<file path="config.mk">
export PLATFORM = asap7
export DESIGN_NAME = popcount_accumulator
export DESIGN_NICKNAME = d
export VERILOG_FILES = /design/src/rtl/popcount_accumulator.sv
export SDC_FILE = /design/constraint.sdc
export NUM_CORES = 1
export LEC_CHECK = 0
export BUFFER_PORTS_ARGS = -buffer_cell BUFx2_ASAP7_75t_R
export CAP_MARGIN = 20
export CORE_ASPECT_RATIO = 0.5
export CORE_UTILIZATION = 30
export CORNER = BC
export DETAILED_ROUTE_END_ITERATION = 8
export PLACE_DENSITY = 0.6
export RECOVER_POWER = 100
export SYNTH_ARGS = -nofsm -noshare
export SYNTH_HDL_FRONTEND = slang
export SYNTH_SLANG_ARGS = --single-unit
</file>
<file path="constraint.sdc">
# times in ps, capacitances in fF
create_clock -name clk -period 290 [get_ports clk]
set_input_delay 87 -clock clk [delete_from_list [all_inputs] [get_ports clk]]
set_output_delay 87 -clock clk [all_outputs]
set_load 1 [all_outputs]
</file>
<file path="src/rtl/popcount_accumulator.sv">
// popcount_accumulator
// Sums WORDS consecutive per-word popcounts into a frame total, compares the
// total against THRESH (binarized-neuron fire) and presents the result through
// a valid/ready output handshake. Counts above 32 are clamped and flagged.

module popcount_accumulator #(
    parameter int CNT_W  = 6,
    parameter int WORDS  = 8,
    parameter int ACC_W  = 9,
    parameter int THRESH = 128
) (
    input  logic             clk,
    input  logic             rst_n,
    input  logic             clear,
    input  logic             in_valid,
    output logic             in_ready,
    input  logic [CNT_W-1:0] in_count,
    output logic             out_valid,
    input  logic             out_ready,
    output logic [ACC_W-1:0] out_sum,
    output logic             out_fire,
    output logic             err_sat
);

    // Word counter only needs to reach WORDS-1; the final accept wraps it to 0.
    localparam int              WC_W      = (WORDS > 1) ? $clog2(WORDS) : 1;
    localparam logic [WC_W-1:0] LAST_WORD = WC_W'(WORDS - 1);
    localparam logic [ACC_W:0]  THRESH_V  = (ACC_W + 1)'(THRESH);
    localparam logic [31:0]     MAX_COUNT = 32'd32;

    typedef enum logic {
        ACCUM = 1'b0,
        HOLD  = 1'b1
    } state_t;

    state_t            r_state;
    logic [ACC_W-1:0]  r_acc;
    logic [WC_W-1:0]   r_word_cnt;
    logic              r_out_valid;
    logic [ACC_W-1:0]  r_out_sum;
    logic              r_out_fire;
    logic              r_err_sat;

    logic [31:0]       w_in_ext;
    logic              w_over;
    logic [ACC_W-1:0]  w_clamped;
    logic [ACC_W:0]    w_sum_wide;
    logic              w_fire;

    // Clamp the incoming count and form the running sum one bit wider than
    // the accumulator so the no-overflow property can be checked.
    always_comb begin
        w_in_ext   = 32'(in_count);
        w_over     = (w_in_ext > MAX_COUNT);
        w_clamped  = w_over ? ACC_W'(MAX_COUNT) : ACC_W'(w_in_ext);
        w_sum_wide = {1'b0, r_acc} + {1'b0, w_clamped};
        w_fire     = (w_sum_wide >= THRESH_V);
    end

    // clear has to block the input in the same cycle, so in_ready is the
    // state decode gated by clear rather than a pure register.
    assign in_ready  = (r_state == ACCUM) && !clear;
    assign out_valid = r_out_valid;
    assign out_sum   = r_out_sum;
    assign out_fire  = r_out_fire;
    assign err_sat   = r_err_sat;

    // Frame FSM: accumulate WORDS counts, then hold the result until taken.
    always_ff @(posedge clk or negedge rst_n) begin
        if (!rst_n) begin
            r_state     <= ACCUM;
            r_acc       <= '0;
            r_word_cnt  <= '0;
            r_out_valid <= 1'b0;
            r_out_sum   <= '0;
            r_out_fire  <= 1'b0;
            r_err_sat   <= 1'b0;
        end else if (clear) begin
            // err_sat and the last out_sum/out_fire survive a frame abort.
            r_state     <= ACCUM;
            r_acc       <= '0;
            r_word_cnt  <= '0;
            r_out_valid <= 1'b0;
        end else begin
            case (r_state)
                ACCUM: begin
                    if (in_valid) begin
                        assert (w_sum_wide[ACC_W] == 1'b0)
                            else $error("popcount_accumulator: accumulator overflow");
                        if (w_over) begin
                            r_err_sat <= 1'b1;
                        end
                        if (r_word_cnt == LAST_WORD) begin
                            r_out_sum   <= w_sum_wide[ACC_W-1:0];
                            r_out_fire  <= w_fire;
                            r_acc       <= '0;
                            r_word_cnt  <= '0;
                            r_out_valid <= 1'b1;
                            r_state     <= HOLD;
                        end else begin
                            r_acc      <= w_sum_wide[ACC_W-1:0];
                            r_word_cnt <= r_word_cnt + 1'b1;
                        end
                    end
                end
                HOLD: begin
                    if (out_ready) begin
                        r_out_valid <= 1'b0;
                        r_state     <= ACCUM;
                    end
                end
                default: begin
                    r_state     <= ACCUM;
                    r_out_valid <= 1'b0;
                end
            endcase
        end
    end

endmodule

</file>
==> flow_summary.json, run 1 <==
{
  "post-route-min-period_ps": 266,
  "io_buffers": 23,
  "grt-ovfl-total": 0,
  "p_leak_uw": 0.0150,
  "post-place-cells": 265,
  "slew_headroom_pct": 73.0,
  "routed_wl_um": 438,
  "cp-startpoint": "in_count[5]",
  "grt.total_usage_pct": 4.70,
  "postSynthCellCount": 172,
  "synthArstFlopShare_pct": 100,
  "design_area_um2": 28.1,
  "post-cts-setup-buffer-count": 0,
  "placed_cell_area_um2": 27.7,
  "critPathMostFrequentCell": "BUFx2",
  "setup-violations-final": 0,
  "cp_slowest_cell": "AO221x1",
  "ys.warnings.count": 1,
  "cts_root_buffer": "BUFx4",
  "dieArea_um2": 120,
  "synth_cell_types": 37,
  "drv_slew": 0,
  "hold_viol_final": 0,
  "wl_m3_um": 202,
  "min_from": "r_acc[6]$_DFFE_PN0P_",
  "synth_largest_area_cell": "DFFASRHQNx1",
  "crit_path_max_incr_delay_ps": 25,
  "max-vdd-ir-drop_mv": 3.18,
  "dr_total_vias": 1666,
  "power.density_nw_per_um2": 9830,
  "path_class": "in2reg",
  "rr_startpoint": "r_acc[0]$_DFFE_PN0P_",
  "cp_max_fo": 4,
  "grt_pass1_wl_um": 723,
  "postCtsHoldBufs": 0,
  "grt_pass1_vias": 1610,
  "vias_per_cell": 6.19,
  "fp.dieH_um": 8.25,
  "wl_m2_um": 183,
  "ys.flop_type": "DFFASRHQNx1",
  "synthesis.area_um2": 23.4,
  "grt_max_degree": 26,
  "end_kind": "register",
  "initial_core_util_pct": 31.6,
  "crit_arrival_ps": 294,
  "finalHoldWorstSlack_ps": 42.9,
  "nets": 238,
  "fin_crit_sh_pct": 91.7,
  "cts.sinks": 25,
  "synth.most_common_cell": "INVx1",
  "hp-class": "reg2reg",
  "place.detailed.hpwl_um": 335,
  "wl_per_cell_um": 1.63,
  "dr.max_layer_used": "M5",
  "crit_required_ps": 318,
  "wl_m4_um": 29,
  "synth_top_area_share_pct": 40.4,
  "cts_buffers": 3,
  "finClkSkew_ps": 2.51,
  "path_cells": "BUFx2, BUFx2, INVx1, NAND2x2, FAx1, AO21x1, AND3x1, AO221x1, MAJx2, AOI21x1, XNOR2x2, OA21x2",
  "synth_area_leaders": "DFFASRHQNx1 40%, AO21x1 6.7%, INVx1 5.4%",
  "final_cells": 269,
  "tightest_slew_ps": 86.4,
  "gp_congestion": 0.524,
  "avgSynthCellArea_um2": 0.136,
  "power_frac_seq_pct": 38.2,
  "clockPowerShare_pct": 32.2,
  "cts_tree": "done",
  "path_clk_slew_ps": 20,
  "drt_first_pass_iters": 2,
  "cts.path.max_buffers": 2,
  "total_power_uw": 276,
  "status": "complete, no violations",
  "ant_nets": 0,
  "antenna_cells": 0,
  "cp-start-kind": "input port",
  "synth-seq-area-share_pct": 40.4,
  "worstSkewPairLatency_ps": 41,
  "rows": 22,
  "io_pins": 24,
  "ys_ff_latch": 25,
  "drcViolationCount": 0,
  "core-area_um2": 74.1,
  "comb_power_share_pct": 29.6,
  "switching_power_uw": 92.5,
  "switching_share_pct": 33.5,
  "grt_setup_unrepaired": "no",
  "max_freq_mhz": 3760,
  "die_width_um": 14.5,
  "h-tree-depth": 1,
  "drive_above_1_share_pct": 32.4,
  "syn_to_final_growth_pct": 19.6,
  "synth_common_cells": "29 x INVx1, 25 x DFFASRHQNx1, 18 x AO21x1, 11 x NAND2x1, 10 x AND2x2",
  "post_cts_resized": 0,
  "maxCapViolCount": 0,
  "drtIter0Drc": 40,
  "p_int_uw": 183
}
[flip-flops by register name (all words and copies together), names as in the netlist]
name / count
err_sat: 1
r_state: 1
out_valid: 1
out_fire: 1
out_sum: 9
r_word_cnt: 3
r_acc: 9
[power by group through the flow]
stage               logic, uW  registers [uW]  clock network, uW
finish                   81.6             105               88.8
global route             85.8             106               93.1
CTS                      83.4             106               90.3
detailed placement       83.3             108                  0
global placement         82.2             108                  0
floorplan                67.9             107                  0
[routing by layer]
metal / track usage (%) / vias up
M7: 0 / -
M6: 0 / 0
M5: 1.84 / 0
M4: 1.62 / 16
M3: 9.00 / 64
M2: 10.5 / 935
M1: - / 651
[cells in the final DEF (no fill, tap or decap), types with 2 or more instances in the layout]
cell | netlist | final
AOI21x1 | 3 | 3
OA21x2 | 6 | 6
OR3x1 | 5 | 6
OAI21x1 | 5 | 5
AND4x1 | 3 | 3
BUFx4 | 0 | 3
NAND2x1 | 11 | 10
MAJx2 | 2 | 2
AO21x1 | 18 | 18
AND2x2 | 10 | 10
DFFASRHQNx1 | 25 | 25
AND3x1 | 6 | 6
BUFx2 | 2 | 27
OA211x2 | 3 | 3
BUFx3 | 2 | 4
INVx1 | 29 | 30
TIEHIx1 | 1 | 25
XOR2x2 | 4 | 4
OAI22x1 | 3 | 3
AO32x1 | 3 | 3
NOR2x1 | 6 | 6
XNOR2x2 | 6 | 6
[area by class of cell]
| class | count | area (um^2) |
|---|---|---|
| repair buffers | 31 | 2.32 |
| clock buffers | 4 | 0.539 |
| fillers | 376 | 46.0 |
| tie cells | 25 | 1.09 |
| flip-flops and latches | 25 | 9.48 |
| multi-input cells | 109 | 12.0 |
| inverters | 31 | 1.37 |
| well taps | 44 | 1.28 |
[worst paths after layout]
kind / to / slack, ps / cells past startpoint
min in group asynchronous: out_fire$_DFFE_PN0P_ / 54 / 1
worst min-delay path: r_acc[6]$_DFFE_PN0P_ / 43 / 1
max in group asynchronous: out_sum[5]$_DFFE_PN0P_ / 215 / 1
worst max register to register: out_sum[6]$_DFFE_PN0P_ / 40 / 9
worst min register to register: r_acc[6]$_DFFE_PN0P_ / 43 / 1
worst max-delay path: out_sum[6]$_DFFE_PN0P_ / 24 / 12
[kinds of logic after synthesis]
logic type | Yosys count | share of synthesized area [%]
AO/OA/AOI/OAI | 48 | 22.9
XOR/XNOR | 11 | 7.59
adder cells (fa/ha/maj) | 3 | 1.99
buffers and inverters | 37 | 8.52
flip-flops | 25 | 40.4
other | 1 | 0.187
AND/OR/NAND/NOR | 47 | 18.3
[through the flow]
stage	setup TNS, ps	worst slack [ps]	utilization [%]
floorplan	-10.1	-9.58	-
global placement	-27.6	-13.3	37.4
detailed placement	-33.7	-15.4	37.4
CTS	0	27.1	38.1
global route	0	18.0	37.9
finish	0	24.1	37.9
[worst max-delay path: cells and delay by family]
kind	cells	cell delay, ps
xor gates and xnor gates	1	23
AOI/OAI and AO/OA	4	76
adders and majority gates	2	46
and+or+nand+nor	2	22
buffers and inverters	3	37
(Power assumes the default switching activity.)
==> run 2: changes to the inputs <==
--- a/config.mk
+++ b/config.mk
@@ -8,6 +8,7 @@
 export BUFFER_PORTS_ARGS = -buffer_cell BUFx2_ASAP7_75t_R
 export CAP_MARGIN = 20
 export CORE_ASPECT_RATIO = 0.5
+export CORE_MARGIN = 3
 export CORE_UTILIZATION = 30
 export CORNER = BC
 export DETAILED_ROUTE_END_ITERATION = 8
==> run 2 against run 1 <==
Effect of this change:
- sequential power is essentially flat
- combinational power grew 2%
- design area grew 0.42%
- global-route usage shrank 2.0 points
- clock-buffer cell count shrank 1
- critical endpoint unchanged
- highest routed layer unchanged
- maximum frequency grew 1.5%
- first-iteration DRC count shrank 65%
- hold slack gained 0.35 ps
==> flow_summary.json, run 2 (same netlist as run 1, synthesis figures left out) <==
{
  "cts_buffers": 3,
  "slew_headroom_pct": 71.7,
  "hold_viol_final": 0,
  "cts.path.max_buffers": 2,
  "hp-class": "reg2reg",
  "gp_congestion": 0.509,
  "cp_slowest_cell": "FAx1",
  "placed_cell_area_um2": 27.8,
  "rr_startpoint": "r_acc[0]$_DFFE_PN0P_",
  "place.detailed.hpwl_um": 400,
  "antenna_cells": 0,
  "crit_required_ps": 319,
  "max_freq_mhz": 3820,
  "design_area_um2": 28.2,
  "min_delay_path_depth": 1,
  "grt_max_degree": 26,
  "finalHoldWorstSlack_ps": 43.2,
  "path_class": "in2reg",
  "grt.total_usage_pct": 2.72,
  "finClkSkew_ps": 2.74,
  "cts_tree": "done",
  "post_cts_resized": 0,
  "core-area_um2": 74.1,
  "final_common_cell": "INVx1",
  "r2r_slack_ps": 44,
  "dieArea_um2": 227,
  "holdPathEnd": "r_acc[6]$_DFFE_PN0P_",
  "cp.buffers_inverters": 1,
  "power.density_nw_per_um2": 9220,
  "path_cells": "BUFx2, OR3x2, FAx1, AO21x1, AND3x1, AO221x1, MAJx2, AOI21x1, XNOR2x2, OA21x2",
  "vias_per_cell": 6.26,
  "grt-ovfl-total": 0,
  "dr_total_vias": 1696,
  "final_core_util_pct": 38.0,
  "crit_arrival_ps": 291,
  "r2r_cells": 9,
  "end_kind": "register",
  "rows": 22,
  "crit_path_max_incr_delay_ps": 32,
  "min_from": "r_acc[6]$_DFFE_PN0P_",
  "cp-start-kind": "input port",
  "grt_setup_unrepaired": "no",
  "drive_above_1_share_pct": 33.5,
  "fin_crit_sh_pct": 90.4,
  "cp_max_fo": 4,
  "final_cell_mix": "30 x INVx1, 25 x DFFASRHQNx1, 25 x TIEHIx1, 25 x BUFx2, 18 x AO21x1",
  "routed_wl_um": 498,
  "io_buffers": 23,
  "setup-violations-final": 0,
  "p_leak_uw": 0.0152,
  "post-cts-setup-buffer-count": 0,
  "wl_per_cell_um": 1.84,
  "grt_pass1_vias": 1593,
  "postCtsHoldBufs": 0,
  "cts.sinks": 25,
  "status": "complete, no violations",
  "cp_top_family": "compound AO/OA/AOI/OAI gates",
  "drcViolationCount": 0,
  "grt_pass1_wl_um": 801,
  "drt_first_pass_iters": 4,
  "maxCapViolCount": 0,
  "drv_slew": 0,
  "drtIter0Drc": 14,
  "nets": 240,
  "worstSkewPairLatency_ps": 42,
  "regToRegEndpoint": "out_sum[6]$_DFFE_PN0P_",
  "initial_core_util_pct": 31.6,
  "io_pins": 24,
  "ant_nets": 0,
  "h-tree-depth": 1,
  "die_width_um": 18.5,
  "fp.dieH_um": 12.3,
  "post-route-min-period_ps": 262,
  "max-vdd-ir-drop_mv": 3.08,
  "syn_to_final_growth_pct": 20.1,
  "tightest_slew_ps": 90.6,
  "path_clk_slew_ps": 21,
  "cts_root_buffer": "BUFx4"
}
[run 2: final cells by class]
cell class / count / area [um^2]
Fill cell: 397 / 45.9
Timing Repair Buffer: 33 / 2.52
Multi-Input combinational cell: 109 / 12.0
Inverter: 31 / 1.41
Sequential cell: 25 / 9.48
Clock inverter: 1 / 0.0875
Tap cell: 44 / 1.28
Tie cell: 25 / 1.09
Clock buffer: 3 / 0.306
[run 2: how the worst max path moves through the flow]
stage,from,endpoint,slack [ps],depth (start not counted)
floorplan,in_count[5],out_sum[6]$_DFFE_PN0P_,-10,12
global placement,in_count[5],out_sum[6]$_DFFE_PN0P_,-12,10
detailed placement,in_count[5],out_sum[6]$_DFFE_PN0P_,-15,10
CTS,in_count[5],out_sum[6]$_DFFE_PN0P_,28,10
global route,in_count[5],out_sum[6]$_DFFE_PN0P_,24,10
finish,in_count[5],out_sum[6]$_DFFE_PN0P_,28,10
[run 2: power by group]
group	total, uW	switching [uW]	internal (uW)
clock network	71.2	43.9	27.3
logic	83.3	41.9	41.4
registers	105	10.7	94.5
[run 2: metal layers]
metal / global-route usage, % / up-vias / wire length, um
M5: 1.06 / 0 / 27
M3: 5.20 / 69 / 237
M6: 0 / 0 / 0
M2: 5.88 / 951 / 197
M7: 0 / - / 0
M1: - / 656 / -
M4: 1.06 / 20 / 36
[run 2: worst register-to-register path: cells and delay by family, from the launching register on]
| kind | cells | stage delay [ps] |
|---|---|---|
| adders and majority gates | 2 | 54 |
| DFF | 1 | 48 |
| and+or+nand+nor | 2 | 48 |
| AOI/OAI and AO/OA | 4 | 62 |
| xor gates and xnor gates | 1 | 23 |
[run 2: metrics by stage]
stage          total power [uW]  cells  setup slack [ps]  TNS [ps]
2_1_floorplan               175    196             -9.58     -10.1
3_3_place_gp                191    267             -12.2     -25.1
3_5_place_dp                192    267             -15.4     -35.3
4_1_cts                     262    271              27.8         0
5_1_grt                     270    271              23.9         0
6_report                    260    271              28.0         0
==> run 3: changes to the inputs <==
--- a/config.mk
+++ b/config.mk
@@ -5,14 +5,15 @@
 export SDC_FILE = /design/constraint.sdc
 export NUM_CORES = 1
 export LEC_CHECK = 0
+export ABC_AREA = 0
 export BUFFER_PORTS_ARGS = -buffer_cell BUFx2_ASAP7_75t_R
 export CAP_MARGIN = 20
 export CORE_ASPECT_RATIO = 0.5
 export CORE_MARGIN = 3
-export CORE_UTILIZATION = 30
+export CORE_UTILIZATION = 40
 export CORNER = BC
 export DETAILED_ROUTE_END_ITERATION = 8
-export PLACE_DENSITY = 0.6
+export PLACE_DENSITY = 0.72
 export RECOVER_POWER = 100
 export SYNTH_ARGS = -nofsm -noshare
 export SYNTH_HDL_FRONTEND = slang
==> run 3 against run 2 <==
Effect of this change:
- global-route usage up 0.16 points
- clock-buffer cell count grew 1
- critical endpoint unchanged
- flip-flop and latch count unchanged
- worst setup slack lost 2.8 ps
- first-iteration DRC count increased to 2.5 times the previous value
- final cell count shrank 3.0%
- critical path depth unchanged
- maximum frequency down 1.1%
- sequential power barely moved
- wire length is 6.0% lower
==> flow_summary.json, run 3 (same netlist as run 1, synthesis figures left out) <==
{
  "io_buffers": 23,
  "cts_root_buffer": "BUFx4",
  "r2r_slack_ps": 42,
  "drt_first_pass_iters": 3,
  "antenna_cells": 0,
  "max-vdd-ir-drop_mv": 3.64,
  "wl_m4_um": 42,
  "initial_core_util_pct": 42.3,
  "crit_arrival_ps": 293,
  "post-route-min-period_ps": 265,
  "cts_buffers": 3,
  "vias_per_cell": 6.38,
  "cts.path.max_buffers": 2,
  "path_clk_slew_ps": 20,
  "maxCapViolCount": 0,
  "hold_viol_final": 0,
  "r2r_cells": 9,
  "wl_m3_um": 238,
  "n_fill_cell": 296,
  "grt_setup_unrepaired": "no",
  "cp-start-kind": "input port",
  "grt_max_degree": 26,
  "min_from": "r_acc[6]$_DFFE_PN0P_",
  "holdPathEnd": "r_acc[6]$_DFFE_PN0P_",
  "post_cts_resized": 0,
  "drcViolationCount": 0,
  "die_width_um": 16.8,
  "dpl_worst_slack_ps": -16.7,
  "path_class": "in2reg",
  "nets": 238,
  "cts_tree": "done",
  "final_common_cell": "INVx1",
  "place.detailed.hpwl_um": 374,
  "grt.total_usage_pct": 2.87,
  "fin_ws_ps": 25.1,
  "cts.sinks": 25,
  "max_freq_mhz": 3780,
  "worstSkewPairLatency_ps": 41,
  "regToRegEndpoint": "out_sum[6]$_DFFE_PN0P_",
  "slew_headroom_pct": 73.2,
  "routed_wl_um": 468,
  "tns_ps": 0,
  "setup-violations-final": 0,
  "p_leak_uw": 0.0152,
  "min_delay_path_depth": 1,
  "fin_crit_sh_pct": 91.3,
  "syn_to_final_growth_pct": 19.3,
  "postCtsHoldBufs": 0,
  "finClkSkew_ps": 2.96,
  "power.density_nw_per_um2": 9850,
  "regArea_um2": 9.48,
  "grt_pass1_wl_um": 736,
  "multiInputGateArea_um2": 12.0,
  "h-tree-depth": 1,
  "status": "complete, no violations",
  "rr_startpoint": "r_acc[0]$_DFFE_PN0P_",
  "gp_congestion": 0.522,
  "rows": 19,
  "end_kind": "register",
  "cp-startpoint": "in_count[5]",
  "drive_above_1_share_pct": 33.3,
  "grt_pass1_vias": 1533,
  "tightest_slew_ps": 85.9,
  "cp_max_fo": 5,
  "final_cell_mix": "29 x INVx1, 25 x DFFASRHQNx1, 25 x TIEHIx1, 25 x BUFx2, 18 x AO21x1",
  "io_pins": 24,
  "drtIter0Drc": 35,
  "post-cts-setup-buffer-count": 0,
  "total_power_uw": 276,
  "drv_slew": 0,
  "ant_nets": 0,
  "crit_required_ps": 318,
  "dr_total_vias": 1679,
  "wl_m2_um": 163,
  "wl_per_cell_um": 1.78,
  "grt-ovfl-total": 0,
  "hp-class": "reg2reg",
  "dieArea_um2": 192,
  "final_core_util_pct": 50.5,
  "fp.dieH_um": 11.4,
  "core-area_um2": 55.4
}
## run 3: changes by cell type in the layout (fill, tap and decap cells not counted), sizes merged
cell | before | now
BUF | 36 | 35
INV | 32 | 31
## run 3: per-layer routing
metal  GRT usage (%)  vias to the layer above  part of all wire (%)
M5              1.12                        0                   5.1
M3              6.00                       85                    51
M2              5.68                      916                    35
M6                 0                        0                     0
M4              1.09                       26                   9.0
M7                 0                        -                     0
M1                 -                      652                     -
## run 3: worst max-delay path: stages
cell	delay, ps
BUFx2	18
OR3x2	30
FAx1	32
AO21x1	18
AND3x1	17
AO221x1	19
MAJx2	22
AOI21x1	11
XNOR2x2	23
OA21x2	15
## run 3: final cells by class
cell class / instances / share of cell area (%)
inverter: 31 / 5.11
clock buffer: 4 / 1.93
sequential: 25 / 33.9
tie: 25 / 3.91
multi-input combinational: 109 / 42.8
timing repair buffer: 31 / 8.39
tap: 38 / 3.96
## run 3: where the power goes
| part | internal (uW) | switching [uW] | total (uW) |
|---|---|---|---|
| Sequential | 94.5 | 10.6 | 105 |
| Combinational | 40.8 | 41.2 | 82.0 |
| Clock | 48.2 | 40.3 | 88.5 |
| Total | 184 | 92.1 | 276 |
## run 3: worst max path at each step
stage,endpoint,slack (ps),cells after the start
after floorplan,out_sum[6]$_DFFE_PN0P_,-10,12
after global placement,out_sum[6]$_DFFE_PN0P_,-12,10
after detailed placement,out_sum[6]$_DFFE_PN0P_,-17,10
after CTS,out_sum[6]$_DFFE_PN0P_,26,10
after global routing,out_sum[6]$_DFFE_PN0P_,20,10
final,out_sum[6]$_DFFE_PN0P_,25,10
## run 3: through the flow
step	hold slack, ps	instance area (um^2)	cells
3_3_place_gp	41.8	27.5	259
4_1_cts	42.3	28.0	263
5_1_grt	43.4	28.0	263
6_report	42.0	28.0	263
3_5_place_dp	42.2	27.5	259
2_1_floorplan	40.4	24.8	196
